`config.mk`:
```
export PLATFORM = ihp-sg13g2
export DESIGN_NAME = glitch_clkgen
export DESIGN_NICKNAME = d
export VERILOG_FILES = /design/src/rtl/glitch_clkgen_pkg.sv /design/src/rtl/glitch_clkgen_phase_counter.sv /design/src/rtl/glitch_clkgen.sv
export SDC_FILE = /design/constraint.sdc
export NUM_CORES = 1
export LEC_CHECK = 0
export BUFFER_PORTS_ARGS = -buffer_cell sg13g2_buf_1
export CAP_MARGIN = 30
export CORE_MARGIN = 20
export CORE_UTILIZATION = 59
export DETAILED_ROUTE_END_ITERATION = 12
export GPL_ROUTABILITY_DRIVEN = 0
export PLACE_DENSITY = 0.92
export REMOVE_ABC_BUFFERS = 1
export SYNTH_ARGS = -nofsm -noshare
export SYNTH_HDL_FRONTEND = slang
export SYNTH_SLANG_ARGS = --single-unit
```
`constraint.sdc`:
```
create_clock -name clk -period 2.7 [get_ports clk]
set_input_delay 0.135 -clock clk [delete_from_list [all_inputs] [get_ports clk]]
set_output_delay 0.135 -clock clk [all_outputs]
set_load 0.1 [all_outputs]
```
`src/rtl/glitch_clkgen_pkg.sv`:
```
// glitch_clkgen_pkg: shared FSM state type and default field widths for the glitch clock generator.
package glitch_clkgen_pkg;

    typedef enum logic [1:0] {
        ST_IDLE   = 2'd0,
        ST_ARMED  = 2'd1,
        ST_GLITCH = 2'd2,
        ST_DONE   = 2'd3
    } state_e;

    localparam int DEF_DIV_WIDTH = 8;
    localparam int DEF_DLY_WIDTH = 16;

endpackage

```
`src/rtl/glitch_clkgen_phase_counter.sv`:
```
// clkgen_phase_counter: counts clk cycles of the current target-clock phase and strobes when it ends.
module clkgen_phase_counter #(
    parameter int W = 8
) (
    input  logic         clk,
    input  logic         rst_n,
    input  logic         en,
    input  logic [W-1:0] term,
    output logic         tick
);

    localparam logic [W-1:0] ONE = W'(1);

    logic [W-1:0] cnt_q, cnt_d;

    // The phase ends on the cycle the count reaches term-1; term is always at least 1.
    assign tick = en && (cnt_q >= term - ONE);

    // Next count: cleared while parked and at each phase end, otherwise advances.
    always_comb begin
        cnt_d = (!en || tick) ? '0 : cnt_q + ONE;
    end

    // Phase count register.
    always_ff @(posedge clk or negedge rst_n) begin
        if (!rst_n) begin
            cnt_q <= '0;
        end else begin
            cnt_q <= cnt_d;
        end
    end

endmodule

```
`src/rtl/glitch_clkgen.sv`:
```
// glitch_clkgen: divided target clock with one schedulable shortened high phase.
// Optional macro GLITCH_CLKGEN_EDGECNT_EN adds io_edge_count, a wrapping count of rising toggles.
module glitch_clkgen
    import glitch_clkgen_pkg::*;
#(
    parameter int DIV_WIDTH = DEF_DIV_WIDTH,
    parameter int DLY_WIDTH = DEF_DLY_WIDTH
) (
    input  logic                 clk,
    input  logic                 io_reset_n,
    input  logic                 io_run,
    input  logic [DIV_WIDTH-1:0] io_half_period,
    input  logic                 io_arm,
    input  logic [DLY_WIDTH-1:0] io_glitch_delay,
    input  logic [DIV_WIDTH-1:0] io_glitch_len,
    output logic                 io_target_clk,
    output logic                 io_busy,
`ifdef GLITCH_CLKGEN_EDGECNT_EN
    output logic [DLY_WIDTH-1:0] io_edge_count,
`endif
    output logic                 io_glitch_done
);

    localparam logic [DIV_WIDTH-1:0] DIV_ONE = DIV_WIDTH'(1);
    localparam logic [DLY_WIDTH-1:0] DLY_ONE = DLY_WIDTH'(1);

    state_e               state_q, state_d;
    logic                 clk_q, clk_d;
    logic [DIV_WIDTH-1:0] term_q, term_d;
    logic [DIV_WIDTH-1:0] len_q, len_d;
    logic [DLY_WIDTH-1:0] dly_q, dly_d;
    logic [DLY_WIDTH-1:0] ecnt_q, ecnt_d;
    logic [DIV_WIDTH-1:0] h_eff, l_eff, cur_term;
    logic                 tick, rise, fall, hit;

    // Zero lengths behave as one cycle.
    assign h_eff = (io_half_period == '0) ? DIV_ONE : io_half_period;
    assign l_eff = (io_glitch_len == '0) ? DIV_ONE : io_glitch_len;

    // term_q of zero means no phase length sampled yet (first phase after run), so follow the live input.
    assign cur_term = (term_q == '0) ? h_eff : term_q;

    assign rise = tick && !clk_q;
    assign fall = tick && clk_q;
    assign hit  = (state_q == ST_ARMED) && rise && (ecnt_q == dly_q);

    clkgen_phase_counter #(
        .W(DIV_WIDTH)
    ) u_phase (
        .clk   (clk),
        .rst_n (io_reset_n),
        .en    (io_run),
        .term  (cur_term),
        .tick  (tick)
    );

    // Glitch scheduling FSM plus target clock level and next-phase length selection.
    always_comb begin
        state_d = state_q;
        clk_d   = tick ? ~clk_q : clk_q;
        term_d  = tick ? (hit ? len_q : h_eff) : term_q;
        len_d   = len_q;
        dly_d   = dly_q;
        ecnt_d  = ecnt_q;
        case (state_q)
            ST_IDLE: begin
                if (io_arm && io_run) begin
                    dly_d   = io_glitch_delay;
                    len_d   = l_eff;
                    ecnt_d  = '0;
                    state_d = ST_ARMED;
                end
            end
            ST_ARMED: begin
                if (rise) begin
                    state_d = hit ? ST_GLITCH : ST_ARMED;
                    ecnt_d  = hit ? ecnt_q : ecnt_q + DLY_ONE;
                end
            end
            ST_GLITCH: state_d = fall ? ST_DONE : ST_GLITCH;
            ST_DONE:   state_d = ST_IDLE;
            default:   state_d = ST_IDLE;
        endcase
        if (!io_run) begin
            state_d = ST_IDLE;
            clk_d   = 1'b0;
            term_d  = '0;
        end
    end

    // State, clock level and latched glitch parameters.
    always_ff @(posedge clk or negedge io_reset_n) begin
        if (!io_reset_n) begin
            state_q <= ST_IDLE;
            clk_q   <= 1'b0;
            term_q  <= '0;
            len_q   <= '0;
            dly_q   <= '0;
            ecnt_q  <= '0;
        end else begin
            state_q <= state_d;
            clk_q   <= clk_d;
            term_q  <= term_d;
            len_q   <= len_d;
            dly_q   <= dly_d;
            ecnt_q  <= ecnt_d;
        end
    end

    assign io_target_clk  = clk_q;
    assign io_busy        = (state_q == ST_ARMED) || (state_q == ST_GLITCH);
    assign io_glitch_done = (state_q == ST_DONE);

`ifdef GLITCH_CLKGEN_EDGECNT_EN
    logic [DLY_WIDTH-1:0] edges_q, edges_d;

    // Rising toggles since reset; nothing toggles while parked, so the count holds.
    always_comb begin
        edges_d = rise ? edges_q + DLY_ONE : edges_q;
    end

    // Edge count register.
    always_ff @(posedge clk or negedge io_reset_n) begin
        if (!io_reset_n) begin
            edges_q <= '0;
        end else begin
            edges_q <= edges_d;
        end
    end

    assign io_edge_count = edges_q;
`endif

endmodule

```
== Yosys cells after proc, flatten, opt, wreduce, memory -nomap -nowiden ==
Index checks and enable logic that the tools add are counted.

* Equal/unequal tests: 10
* Reductions and logical operators: 18
* Bitwise operators: 1
* Add/subtract/negate cells: 3
* $lt $le $gt $ge: 1
* Multiplexer cells: 19

{| class="wikitable"
|+ Operators by type and width
! kind !! count
|-
| two-way mux 8 bit || 7
|-
| two-way mux 16 bit || 3
|-
| one-hot mux 16 bit (2 select lines) || 1
|-
| logical NOT 8 bit || 3
|-
| adder 16 x 1 -> 16 bit, second input constant || 1
|-
| equality test 16 bit || 1
|-
| adder 8 x 1 -> 8 bit, second input constant || 1
|-
| greater-or-equal comparator 8 bit || 1
|-
| two-way mux 2 bit || 4
|-
| one-hot mux 2 bit (4 select lines) || 1
|-
| subtractor 8 x 1 -> 8 bit, second input constant || 1
|-
| logical AND 1 bit || 6
|-
| != test 2 bit, second input constant || 3
|-
| != test 3 bit, second input constant || 2
|-
| equality test 2 bit, second input constant || 2
|-
| AND reduction 2 bit || 2
|-
| AND reduction 4 bit || 1
|-
| two-way mux 1 bit || 3
|-
| equality test 2 x 1 -> 1 bit, second input constant || 1
|-
| logical NOT 1 bit || 2
|-
| logical NOT 2 bit || 1
|-
| logical OR 1 bit || 2
|-
| != test 2 x 1 -> 1 bit, second input constant || 1
|-
| nonzero test 2 bit || 1
|-
| inverter 1 bit || 1
|}

* Input port bits: 36
* Output and inout port bits: 3
* Register bits: 59
* Word-level logic and storage cells: 59

== Logic depth before layout (Yosys ltp) ==
Gate-level depths: netlist of run 1.

* Depth in word-level cells: 13
* Gate-level depth with buffers: 14
* Gate-level depth less buffers: 9

== Modules after synthesis ==
From an unflattened synthesis of run 1, not the netlist that was laid out.

* Cell total of the unflattened synthesis: 369
* Area, all modules: 6257.8 µm²

{| class="wikitable"
|+ Modules (own cells, without submodules)
! module !! area an instance (µm²) !! instances !! cells an instance
|-
| glitch_clkgen || 4915.2 || 1 || 264
|-
| clkgen_phase_counter || 1342.6 || 1 || 105
|}

== Worst setup path after synthesis of run 1 ==
OpenSTA, ideal clock, no wires.

* Path type: reg-to-reg
* From: register term_q[2]
* To: register ecnt_q[8]
* Arrival time: 1812 ps
* Stages on the path, launching flop included: 13
* Data required time: 2575 ps
* Buffers on the path: 3
* Slack: 763 ps
* Cell sequence: dfrbpq_1 -> buf_8 -> nor4_2 -> nand4_1 -> a221oi_1 -> buf_2 -> xnor2_1 -> a22oi_1 -> and4_1 -> a221oi_1 -> nor4_2 -> buf_8 -> a22oi_1

* Word-level cells in the longest chain between the ends: 10
* Elaborated cells between the ends (all ways): 11

{| class="wikitable"
|+ RTL lines
! what !! line !! source
|-
| start: declaration || glitch_clkgen.sv:29 || <nowiki>logic [DIV_WIDTH-1:0] term_q, term_d;</nowiki>
|-
| start signal: assignment || glitch_clkgen.sv:103 || <nowiki>term_q <= term_d;</nowiki>
|-
| logical NOT 8 bit || glitch_clkgen.sv:41 || <nowiki>assign cur_term = (term_q == '0) ? h_eff : term_q;</nowiki>
|-
| two-way mux 8 bit (*) || glitch_clkgen.sv:41 ||
|-
| subtractor 8 x 1 -> 8 bit (*) || glitch_clkgen_phase_counter.sv:17 || <nowiki>assign tick = en && (cnt_q >= term - ONE);</nowiki>
|-
| greater-or-equal comparator 8 bit (*) || glitch_clkgen_phase_counter.sv:17 ||
|-
| logical AND 1 bit (*) || glitch_clkgen_phase_counter.sv:17 ||
|-
| logical AND 1 bit (*) || glitch_clkgen.sv:43 || <nowiki>assign rise = tick && !clk_q;</nowiki>
|-
| logical AND 1 bit (2 in a row) || glitch_clkgen.sv:45 || <nowiki>assign hit = (state_q == ST_ARMED) && rise && (ecnt_q == dly_q);</nowiki>
|-
| != test 2 bit (no source line) || -- ||
|-
| AND reduction 4 bit (no source line) (*) || -- ||
|-
| end signal: assignment || glitch_clkgen.sv:106 || <nowiki>ecnt_q <= ecnt_d;</nowiki>
|-
| end: declaration || glitch_clkgen.sv:32 || <nowiki>logic [DLY_WIDTH-1:0] ecnt_q, ecnt_d;</nowiki>
|}

Mark *: on every way between the ends. The rest lies on a longest branch, timed or not.
A chain may end at the register's enable or synchronous reset.

== Worst setup path in the final report of run 1 ==
* From: register term_q[2]
* To: register ecnt_q[6]

The elaborated chain is that of the path after synthesis.

==> results of run 1 <==
worst max-delay path, stage by stage, from the launching register on:
cell	delay, ps
dfrbpq_1	240
nor4_2	220
nand4_1	170
a221oi_1	380
xnor2_1	130
a22oi_1	190
and4_1	210
a221oi_1	110
nor4_2	330
buf_1	260
a21oi_2	90
synth_stat cells:
master    instances
and2_1           11
nor2b_1           4
nand4_1           5
xnor2_1          15
and4_1            6
nor4_1            9
a22oi_1          15
nand3b_1          2
nand2b_1          7
buf_8             3
buf_1            17
nand2_1          15
a21o_2            1
a21oi_2           8
a221oi_1          3
buf_4             4
or2_1             3
or3_1             1
inv_1            29
or4_1             8
mux2_1           36
nand3_1          11
nor2_1           33
a21o_1            3
nor3_1            8
and3_1            3
xor2_1           13
nor2_2            1
o21ai_1          27
nor4_2            4
buf_2             6
a21oi_1          22
dfrbpq_1         59
cell usage in the layout (no fill, tap or decap), types with 2 or more instances in the layout:
master,synthesis,routed
buf_1,17,61
dfrbpq_1,59,59
mux2_1,36,36
inv_1,29,34
nor2_1,33,33
o21ai_1,27,27
a21oi_1,22,22
dlygate4sd3_1,0,21
buf_8,3,16
xnor2_1,15,15
nand2_1,15,15
a22oi_1,15,15
xor2_1,13,13
and2_1,11,11
nand3_1,11,11
nor4_1,9,9
or4_1,8,8
nor3_1,8,8
a21oi_2,8,8
nand2b_1,7,7
and4_1,6,6
nand4_1,5,5
nor4_2,4,4
nor2b_1,4,4
a221oi_1,3,3
a21o_1,3,3
and3_1,3,3
or2_1,3,3
nand3b_1,2,2
per-stage QoR:
| step | instances | hold WS (ps) | util, % | total power [uW] |
|---|---|---|---|---|
| 2_1_floorplan | 362 | 232.0 | - | 1587 |
| 3_3_place_gp | 423 | 295.0 | 62.25 | 1662 |
| 3_5_place_dp | 423 | 297.1 | 62.25 | 1680 |
| 4_1_cts | 463 | 0.4066 | 68.93 | 2403 |
| 5_1_grt | 466 | 0.7827 | 69.38 | 2492 |
| 6_report | 466 | 17.33 | 69.38 | 2415 |
cell families after synthesis:
family / count (synthesis) / synth area share (%)
flip-flops: 59 / 44.39
XOR/XNOR: 28 / 6.242
buffers and inverters: 59 / 7.134
AO/OA/AOI/OAI: 79 / 12.59
AND/OR/NAND/NOR: 131 / 19.62
multiplexers: 36 / 10.03
layout make-up:
type	count	area [um2]	area share, %
flip-flops and latches	59	2890	39.01
clock inverters	5	27.22	0.3673
multi-input cells	274	3157	42.61
clock buffers	17	391.9	5.289
inverters	29	157.9	2.130
repair buffers	82	785.6	10.60
worst paths after layout:
path | to | startpoint | slack, ps
worst max-delay path | ecnt_q[6]$_DFFE_PN0P_ | term_q[2]$_DFFE_PN0P_ | 230
worst min-delay path | len_q[5]$_DFFE_PN0P_ | io_glitch_len[5] | 20
worst max register to register | ecnt_q[6]$_DFFE_PN0P_ | term_q[2]$_DFFE_PN0P_ | 230
worst min register to register | len_q[0]$_DFFE_PN0P_ | len_q[0]$_DFFE_PN0P_ | 300
max in group asynchronous | term_q[6]$_DFFE_PN0P_ | io_reset_n | 1900
min in group asynchronous | dly_q[2]$_DFFE_PN0P_ | io_reset_n | 90
sequential cells by signal, indices dropped and copies added (netlist names):
register / count
state_q: 2
io_target_clk: 1
term_q: 8
ecnt_q: 16
len_q: 8
dly_q: 16
u_phase.cnt_q: 8
metal layers:
metal   wire length, um  track usage [%]
Metal2             6932            24.00
Metal3             5143            11.57
Metal4             1082           0.6147
Metal5               75                0
power groups by stage:
stage	logic (uW)	registers (uW)	clock network [uW]
after floorplan	190	1400	0
after global placement	248	1410	0
after detailed placement	260	1420	0
after CTS	282	1410	710
after global routing	322	1420	746
final	296	1410	705
what timing repair did:
item / 4_1_cts / 5_1_grt
setup buffers: 0 / 0
endpoints found under the hold margin: 18 / 3
hold buffers: 18 / 3
==> metrics.md, run 1 <==
| Metric | Value |
|---|---|
| Clock transition at the registers of the reported paths | `30 ps` |
| Synth Instances | `slightly below 400` |
| Max-fanout violation count | `1` |
| Worst vdd ir | `1.924 mV` |
| Aggregate negative setup slack | `0 ps` |
| Final Critical Period | `2470 ps` |
| CP Class | `reg2reg` |
| Clock Sinks | `59` |
| Clk root buf | `buf_4` |
| Ys Warns | `1` |
| Die area | `21040 um2` |
| Residual DRC | `0` |
| CTS Buf Count | `17` |
| Setup WS post-layout | `230.3 ps` |
| GRT Util Overall | `8.625%` |
| Final Max Slew Viols | `0` |
| RSZ-0062 raised after global routing | `false` |
| Initial Utilization | `between 60% and 70%` |
| FP Rows | `27` |
| Largest area contributor in the netlist | `dfrbpq_1` |
| Critical Path End Type | `flip-flop` |
| Finished Cell Area | `between 7000 and 8000 um2` |
| DP Wirelength | `9.280 mm` |
| Filler instances | `roughly 440` |
| I/O Buffers | `38` |
| IO Count | `39` |
| Startpoint types | `flip-flop` |
| Class of the worst hold path | `in2reg` |
| CTS resizes | `0` |
| Worst EP arrival | `2670 ps` |
| First-pass DRT Iterations | `5` |
| DRT iter0 DRCs | `288` |
| Switching pwr | `481.8 uW` |
| Max-Cap Viols | `0` |
| FMAX | `404.9 MHz` |
| CP required | `2900 ps` |
| Placed Area | `around 6600 um2` |
| Wirelength per Cell | `approximately 28 um` |
| Vias in the first global route | `approximately 3100` |
| Final setup viols | `0` |
| Outcome | `finished, violations left` |
| Reg power frac | `58.6%` |
| GRT Residual Overflow | `0` |
| Failing checks | `max-fanout violations` |
| Antenna Nets Post-Route | `0` |
| Die Ht | `145.1 um` |
| Final period util | `91.47%` |
| Clock tree from TritonCTS | `done` |
| Synth area leaders | `dfrbpq_1, mux2_1, o21ai_1` |
| Initial antenna violation count | `0` |
| Final WL | `between 10 and 15 mm` |
| Reg2reg path depth | `10` |
| Clock power frac | `29.2%` |
| Lkg Pwr | `0.2646 uW` |
| Clk_skew | `7.902 ps` |
| Area Overhead vs Synth | `13.79%` |
| Yosys top cell area share | `between 40% and 50%` |
| Distinct cells, synth | `33` |
| Clock latency on the worst-skew pair | `330 ps` |
| Rel. slew slack | `76.54%` |
| Switching share of power | `roughly 20%` |
| N_diodes | `0` |
| Synthesis-stage register bit count | `59` |
| Vias/cell | `between 6 and 7` |
| Die Wd | `between 100 and 150 um` |
| Sequential cell area fraction in the yosys report | `between 40 and 50%` |
| Final Hold Viols | `0` |
| Pin count of the biggest net entering global routing | `17` |
| Htree depth | `4` |
| Maximum fanout along the worst path | `8` |
| Tap Count | `0` |
| Clk buf depth | `2` |
| Worst-Margin Slew | `588.2 ps` |
| Pre-CTS WS | `308.6 ps` |
| Mapped Area | `6512 um2` |
| First-pass GRT wire length | `~20 mm` |
| Mean Syn Cell Area | `16.61 um2` |
| Combinational power share | `about an eighth` |
| Post-layout nets | `499` |
| Core area | `10680 um2` |
| Hold-critical path depth | `2` |
| Power per cell area | `between 300 and 400 nW/um2` |
| Pint | `1933 uW` |
| Layout cell share with drive strength beyond 1 | `between 6 and 7%` |
| Total number of vias | `3247` |
Note: power is estimated with default switching activity, not from simulation.
==> run 2: changes to the inputs <==
==> constraint.sdc (replaced) <==
create_clock -name clk -period 2.7 [get_ports clk]
set_input_delay 0.81 -clock clk [delete_from_list [all_inputs] [get_ports clk]]
set_output_delay 0.81 -clock clk [all_outputs]
set_load 0.1 [all_outputs]
==> run 2 against run 1 <==
Against the previous run: critical path depth is 2 higher; register-to-register slack better by 120 ps; sequential power about the same; clock skew is 2.1 ps lower; power fell by 0.93%; final cell count is 2.6% lower; count of clock-buffer cells in the layout unchanged; fmax shrank 3.0%; global-route usage decreased by 0.20 points; critical path type is now in2reg; design area down 3.5%; the run still ends with max-fanout violations unresolved; largest power group unchanged; sequential share of layout area is 1.4 points higher; clock power about the same.
==> metrics.md, run 2 (synthesis gave the netlist of run 1 again) <==
| Metric | Value |
|---|---|
| Placed Area | `6735 um2 (was 6648 um2)` |
| Pin count of the biggest net entering global routing | `17 (unchanged)` |
| I/O Buffers | `38 (unchanged)` |
| Initial antenna violation count | `0 (unchanged)` |
| Initial Utilization | `60.98% (unchanged)` |
| Wirelength per Cell | `27.52 um (was 28.40 um)` |
| Vias/cell | `7.022 (was 6.968)` |
| FMAX | `392.8 MHz (was 404.9 MHz)` |
| WL Metal3 | `5.112 mm (was 5.143 mm)` |
| Outcome | `finished, violations left (unchanged)` |
| Startpoint types | `primary input (was flip-flop)` |
| Clk buf depth | `2 (unchanged)` |
| Post-layout nets | `487 (was 499)` |
| Crit path max-delay family | `simple AND/OR/NAND/NOR gates (unchanged)` |
| Clock latency on the worst-skew pair | `330 ps (about the same)` |
| Clk root buf | `buf_4 (unchanged)` |
| Residual DRC | `0 (unchanged)` |
| Clk_skew | `5.817 ps (was 7.902 ps)` |
| Finished Cell Area | `7154 um2 (was 7410 um2)` |
| Total number of vias | `3188 (was 3247)` |
| Die area | `21040 um2 (unchanged)` |
| Worst-Margin Slew | `446.5 ps (was 588.2 ps)` |
| Most common cell after layout, fill and taps aside | `buf_1 (unchanged)` |
| IO Count | `39 (unchanged)` |
| First-pass GRT wire length | `20.35 mm (was 20.39 mm)` |
| Sum of routed wire segments on Metal2 | `6.404 mm (was 6.932 mm)` |
| Worst vdd ir | `4.351 mV (was 1.924 mV)` |
| GRT Util Overall | `8.422% (was 8.625%)` |
| RSZ-0062 raised after global routing | `false (unchanged)` |
| Max-Cap Viols | `0 (unchanged)` |
| Metal4 wire length | `943 um (was 1.082 mm)` |
| Final period util | `94.29% (was 91.47%)` |
| Clock Sinks | `59 (unchanged)` |
| Clock transition at the registers of the reported paths | `30 ps (about the same)` |
| FP Rows | `27 (unchanged)` |
| Postcts setup bufs | `0 (unchanged)` |
| Final WL | `12.50 mm (was 13.23 mm)` |
| Final core occ | `66.99% (was 69.38%)` |
| Htree depth | `4 (unchanged)` |
| Critical Path End Type | `flip-flop (unchanged)` |
| Maximum fanout along the worst path | `5 (was 8)` |
| Layout cell share with drive strength beyond 1 | `7.709% (was 6.652%)` |
| CP required | `2900 ps (about the same)` |
| Die Ht | `145.1 um (unchanged)` |
| Cts hold-fix bufs | `0 (was 18)` |
| Vias in the first global route | `3158 (was 3077)` |
| DP Wirelength | `9.083 mm (was 9.280 mm)` |
| Class of the worst hold path | `reg2reg (was in2reg)` |
| CP dominant cell by count | `buf_1` |
| Area Overhead vs Synth | `9.863% (was 13.79%)` |
| Final setup viols | `0 (unchanged)` |
| CP max stage delay | `220 ps (was 380 ps)` |
| CP Class | `in2reg (was reg2reg)` |
| Clock tree from TritonCTS | `done (unchanged)` |
| N_diodes | `0 (unchanged)` |
| Rel. slew slack | `82.19% (was 76.54%)` |
| Most frequent cells in the layout | `buf_1, dfrbpq_1, mux2_1 (unchanged)` |
| CTS resizes | `0 (unchanged)` |
| Max-fanout violation count | `1 (unchanged)` |
| Final Max Slew Viols | `0 (unchanged)` |
| Crit-path cells | `buf_1, nor4_2, nand4_1, a221oi_1, buf_1, xnor2_1, a22oi_1, and4_1, a221oi_1, nor4_2, buf_1, o21ai_1 (was nor4_2, nand4_1, a221oi_1, xnor2_1, a22oi_1, and4_1, a221oi_1, nor4_2, buf_1, a21oi_2)` |
| Die Wd | `145.1 um (unchanged)` |
| Buf+Inv Stages, Crit Path | `3 (was 1)` |
| Power per cell area | `334.4 nW/um2 (was 325.9 nW/um2)` |
| DRT iter0 DRCs | `314 (was 288)` |
| Core area | `10680 um2 (unchanged)` |
| Antenna Nets Post-Route | `0 (unchanged)` |
| Final total power | `2393 uW (was 2415 uW)` |
| Final Critical Period | `2546 ps (was 2470 ps)` |
| Slowest CP cell | `a22oi_1 (was a221oi_1)` |
| First-pass DRT Iterations | `4 (was 5)` |
| GRT Residual Overflow | `0 (unchanged)` |
| Biggest regs | `dly_q x16, ecnt_q x16 (unchanged)` |
| Final Hold Viols | `0 (unchanged)` |
| Lkg Pwr | `0.2732 uW (was 0.2646 uW)` |
| Tap Count | `0 (unchanged)` |
| Failing checks | `max-fanout violations (unchanged)` |
| CTS Buf Count | `17 (unchanged)` |
| Aggregate negative setup slack | `0 ps (unchanged)` |
| Worst EP arrival | `2750 ps (was 2670 ps)` |
-- run 2: worst reg2reg max path, delay by kind of cell, from the launching register on --
family                    cells  stage delay [ps]
DFF                           1              210
AOI/OAI and AO/OA             4              590
xor gates and xnor gates      1               90
buffers and inverters         3              500
and+or+nand+nor               4              830
-- run 2: layout make-up --
type	instances	area, um2
fillers	464	3525
multi-input cells	274	3157
flip-flops and latches	59	2890
repair buffers	70	529.8
clock buffers	17	391.9
inverters	29	157.9
clock inverters	5	27.22
-- run 2: layer usage --
metal	part of all wire (%)	track usage (%)	up-vias
Metal1	-	-	1541
Metal2	51	22.28	1447
Metal3	41	12.11	192
Metal4	7.5	0.6586	8
Metal5	0.28	0	-
-- run 2: worst paths after layout --
kind / from / to / slack, ps / depth (start not counted)
min: len_q[0]$_DFFE_PN0P_ / len_q[0]$_DFFE_PN0P_ / 310 / 2
max: io_half_period[2] / ecnt_q[1]$_DFFE_PN0P_ / 150 / 12
max in group asynchronous: io_reset_n / term_q[4]$_DFFE_PN0P_ / 1360 / 4
max reg2reg: term_q[1]$_DFFE_PN0P_ / ecnt_q[1]$_DFFE_PN0P_ / 350 / 12
min reg2reg: len_q[0]$_DFFE_PN0P_ / len_q[0]$_DFFE_PN0P_ / 310 / 2
min in group asynchronous: io_reset_n / ecnt_q[7]$_DFFE_PN0P_ / 750 / 1
-- run 2: stage by stage --
stage	setup slack (ps)	hold WS (ps)	cells
after floorplan	-57.64	281.4	362
after global placement	12.04	294.1	432
after detailed placement	-76.74	299.5	432
after CTS	225.3	309.1	454
after global routing	31.21	326.2	454
final	154.1	311.0	454
-- run 2: power breakdown --
part	internal (uW)	total, uW	switching (uW)
clock network	451	702	251
registers	1340	1420	78.9
logic	131	275	144
total	1920	2390	474
==> run 3: changes to the inputs <==
--- a/config.mk
+++ b/config.mk
@@ -11,8 +11,9 @@
 export CORE_UTILIZATION = 59
 export DETAILED_ROUTE_END_ITERATION = 12
 export GPL_ROUTABILITY_DRIVEN = 0
-export PLACE_DENSITY = 0.92
+export PLACE_DENSITY = 0.93
 export REMOVE_ABC_BUFFERS = 1
 export SYNTH_ARGS = -nofsm -noshare
 export SYNTH_HDL_FRONTEND = slang
+export SYNTH_HIERARCHICAL = 1
 export SYNTH_SLANG_ARGS = --single-unit
==> run 3 against run 2 <==
Against the previous run: the run ends with max-fanout violations, negative setup slack unresolved; largest power group unchanged; synthesized cell count shrank 5.9%; first-iteration DRC count up 14%; final cell count grew 11%; die area decreased by 2.8%; register-to-register slack got worse by 730 ps; worst hold slack gained 8.8 ps; non-clock buffer count is 59 higher; utilization is 10 points higher; design area rose by 8.9%; sequential power is 5% lower.
==> metrics.md, run 3 <==
| Metric | Value |
|---|---|
| Outcome | `finished, violations left (unchanged)` |
| Mapped Area | `6258 um2 (was 6512 um2)` |
| Sum of routed wire segments on Metal2 | `7.143 mm (was 6.404 mm)` |
| Clock latency on the worst-skew pair | `330 ps (about the same)` |
| Top-count cell post-synth | `dfrbpq_1 (unchanged)` |
| Hold slack | `319.8 ps (was 311.0 ps)` |
| Cts hold-fix bufs | `0 (unchanged)` |
| Power per cell area | `298.4 nW/um2 (was 334.4 nW/um2)` |
| Uppermost layer routed | `Metal5 (unchanged)` |
| Lkg Pwr | `0.2046 uW (was 0.2732 uW)` |
| First-pass DRT Iterations | `4 (unchanged)` |
| Max-Cap Viols | `0 (unchanged)` |
| Tap Count | `0 (unchanged)` |
| FMAX | `316.8 MHz (was 392.8 MHz)` |
| Worst vdd ir | `2.178 mV (was 4.351 mV)` |
| Final setup viols | `26 (was 0)` |
| Wirelength per Cell | `26.42 um (was 27.52 um)` |
| Sequential cell area fraction in the yosys report | `46.19% (was 44.39%)` |
| Compound-Gate Fraction of Synth Area | `11.34% (was 12.59%)` |
| Vias in the first global route | `3147 (was 3158)` |
| WL Metal3 | `4.869 mm (was 5.112 mm)` |
| Synth Instances | `369 (was 392)` |
| Synth area leaders | `dfrbpq_1, mux2_1, o21ai_1 (unchanged)` |
| CP Class | `in2reg (unchanged)` |
| Rel. slew slack | `82.93% (was 82.19%)` |
| DRT iter0 DRCs | `358 (was 314)` |
| Synthesis-stage register bit count | `59 (unchanged)` |
| Max-fanout violation count | `1 (unchanged)` |
| Clock transition at the registers of the reported paths | `30 ps (about the same)` |
| CP required | `2910 ps (was 2900 ps)` |
| Clk buf depth | `2 (unchanged)` |
| Clock tree from TritonCTS | `done (unchanged)` |
| Residual DRC | `0 (unchanged)` |
| Final WL | `13.34 mm (was 12.50 mm)` |
| XOR/XNOR Fraction of Synth Area | `5.567% (was 6.242%)` |
| Final Hold Viols | `0 (unchanged)` |
| Vias/cell | `6.497 (was 7.022)` |
| Die Wd | `143.0 um (was 145.1 um)` |
| Filler instances | `392 (was 464)` |
| Pin count of the biggest net entering global routing | `17 (unchanged)` |
| Metal4 wire length | `1.315 mm (was 943 um)` |
| Failing checks | `max-fanout violations, negative setup slack (was max-fanout violations)` |
| DP Wirelength | `9.260 mm (was 9.083 mm)` |
| Maximum fanout along the worst path | `7 (was 5)` |
| Worst-Margin Slew | `427.9 ps (was 446.5 ps)` |
| Total number of vias | `3281 (was 3188)` |
| First-pass GRT wire length | `20.18 mm (was 20.35 mm)` |
| Layout cell share with drive strength beyond 1 | `13.86% (was 7.709%)` |
| Class of the worst hold path | `reg2reg (unchanged)` |
| Post-layout nets | `538 (was 487)` |
| Mean Syn Cell Area | `16.96 um2 (was 16.61 um2)` |
| CTS Buf Count | `17 (unchanged)` |
| Antenna Nets Post-Route | `0 (unchanged)` |
| Largest area contributor in the netlist | `dfrbpq_1 (unchanged)` |
| GRT Util Overall | `8.965% (was 8.422%)` |
| Htree depth | `4 (unchanged)` |
| Critical Path End Type | `flip-flop (unchanged)` |
| Main combinational cell family by area after synthesis | `simple AND/OR/NAND/NOR gates (unchanged)` |
| Distinct cells, synth | `33 (unchanged)` |
| Most instantiated cells after synthesis | `dfrbpq_1, mux2_1, o21ai_1 (was dfrbpq_1, mux2_1, nor2_1)` |
| Simple-gate share of the synthesized area | `22.67% (was 19.62%)` |
| Yosys top cell area share | `46.19% (was 44.39%)` |
| Die Ht | `143.0 um (was 145.1 um)` |
| Die area | `20450 um2 (was 21040 um2)` |
| Initial Utilization | `61.99% (was 60.98%)` |
| Most common cell after layout, fill and taps aside | `buf_1 (unchanged)` |
| Multiplexer share of the synthesized area | `9.858% (was 10.03%)` |
| Most frequent cells in the layout | `buf_1, dfrbpq_1, o21ai_1, mux2_1, buf_8 (was buf_1, dfrbpq_1, mux2_1)` |
| FP Rows | `26 (was 27)` |
| Area Overhead vs Synth | `24.50% (was 9.863%)` |
| Core area | `10100 um2 (was 10680 um2)` |
| Ys Warns | `4 (was 1)` |
| Final period util | `116.9% (was 94.29%)` |
| Worst EP arrival | `3370 ps (was 2750 ps)` |
| GRT Residual Overflow | `0 (unchanged)` |
| Final core occ | `77.17% (was 66.99%)` |
| I/O Buffers | `38 (unchanged)` |
| Primary FF master, synth | `dfrbpq_1 (unchanged)` |
| Initial antenna violation count | `0 (unchanged)` |
| Final Critical Period | `3157 ps (was 2546 ps)` |
| Startpoint types | `primary input (unchanged)` |
| Final Max Slew Viols | `0 (unchanged)` |
| Clock Sinks | `59 (unchanged)` |
| Biggest regs | `dly_q x16, ecnt_q x16 (unchanged)` |
| Clk_skew | `4.581 ps (was 5.817 ps)` |
| Clk root buf | `buf_4 (unchanged)` |
| RSZ-0062 raised after global routing | `true (was false)` |
| N_diodes | `0 (unchanged)` |
| Setup WS post-layout | `-457.0 ps (was 154.1 ps)` |
| IO Count | `39 (unchanged)` |
run 3: changes by cell type in the layout (fill, tap and decap cells not counted), moves of 7 or more:
cell	change
and2_1	-9
or3_1	+12
or4_1	-8
buf_2	+10
nor4_1	-7
nor2_1	-16
a22oi_1	-14
inv_1	-12
buf_8	+10
nor2b_1	+17
buf_1	+37
run 3: cells by family (layout without fill, tap and decap cells):
| family | after synthesis | count (layout) |
|---|---|---|
| buffers and inverters | 32 | 168 |
| AO/OA/AOI/OAI | 72 | 72 |
| multiplexers | 34 | 34 |
| AND/OR/NAND/NOR | 148 | 148 |
| flip-flops | 59 | 59 |
| XOR/XNOR | 24 | 24 |
run 3: final timing paths:
check	from	end	slack, ps	depth (start not counted)
setup / recovery	io_half_period[6]	term_q[5]$_DFFE_PN0P_	-460	20
hold / removal	len_q[0]$_DFFE_PN0P_	len_q[0]$_DFFE_PN0P_	320	2
setup reg to reg	term_q[6]$_DFFE_PN0P_	term_q[5]$_DFFE_PN0P_	-380	24
hold reg to reg	len_q[0]$_DFFE_PN0P_	len_q[0]$_DFFE_PN0P_	320	2
max in group asynchronous	io_reset_n	len_q[3]$_DFFE_PN0P_	1360	3
min in group asynchronous	io_reset_n	ecnt_q[12]$_DFFE_PN0P_	820	1
run 3: repair_timing:
action	in CTS	in global routing
setup buffers	8	8
endpoints found under the setup margin	26	27
resized for setup	29	15
pin swaps	26	6
endpoints found under the hold margin	0	0
run 3: metrics by stage:
| step | setup slack (ps) | cells | area, um2 | power (uW) | setup TNS (ps) |
|---|---|---|---|---|---|
| after floorplan | -1432 | 354 | 6076 | 1502 | -34530 |
| after global placement | -549.0 | 468 | 6960 | 1583 | -13230 |
| after detailed placement | -767.4 | 468 | 6960 | 1598 | -18060 |
| after CTS | -273.6 | 498 | 7648 | 2321 | -6190 |
| after global routing | -601.9 | 505 | 7791 | 2400 | -14510 |
| final | -457.0 | 505 | 7791 | 2325 | -10790 |
run 3: report_power, final:
part           switching, uW  internal (uW)
sequential              53.6           1300
combinational            126            138
clock                    255            451
total                    435           1890
run 3: per-layer routing:
layer | global-route usage (%) | up-vias
Metal1 | - | 1611
Metal2 | 25.19 | 1477
Metal3 | 11.66 | 191
Metal4 | 0.8104 | 2
Metal5 | 0 | -
run 3: area by class of cell:
class / count / area [um2] / share of cell area [%]
flip-flops and latches: 59 / 2890 / 37.10
clock buffers: 17 / 391.9 / 5.030
multi-input cells: 278 / 3204 / 41.13
inverters: 17 / 92.53 / 1.188
clock inverters: 5 / 27.22 / 0.3493
repair buffers: 129 / 1185 / 15.21
run 3: critical path: stages:
cell	delay (ps)
buf_2	70
nor3_2	30
a21o_1	110
a21o_1	140
or4_2	290
o21ai_1	170
nand2_1	100
o21ai_1	120
o21ai_1	70
a221oi_1	200
and2_1	170
nand3b_1	170
nor4_2	130
nand4_1	150
nor3_1	110
buf_2	120
buf_8	90
buf_1	80
mux2_1	170
nor2_2	50
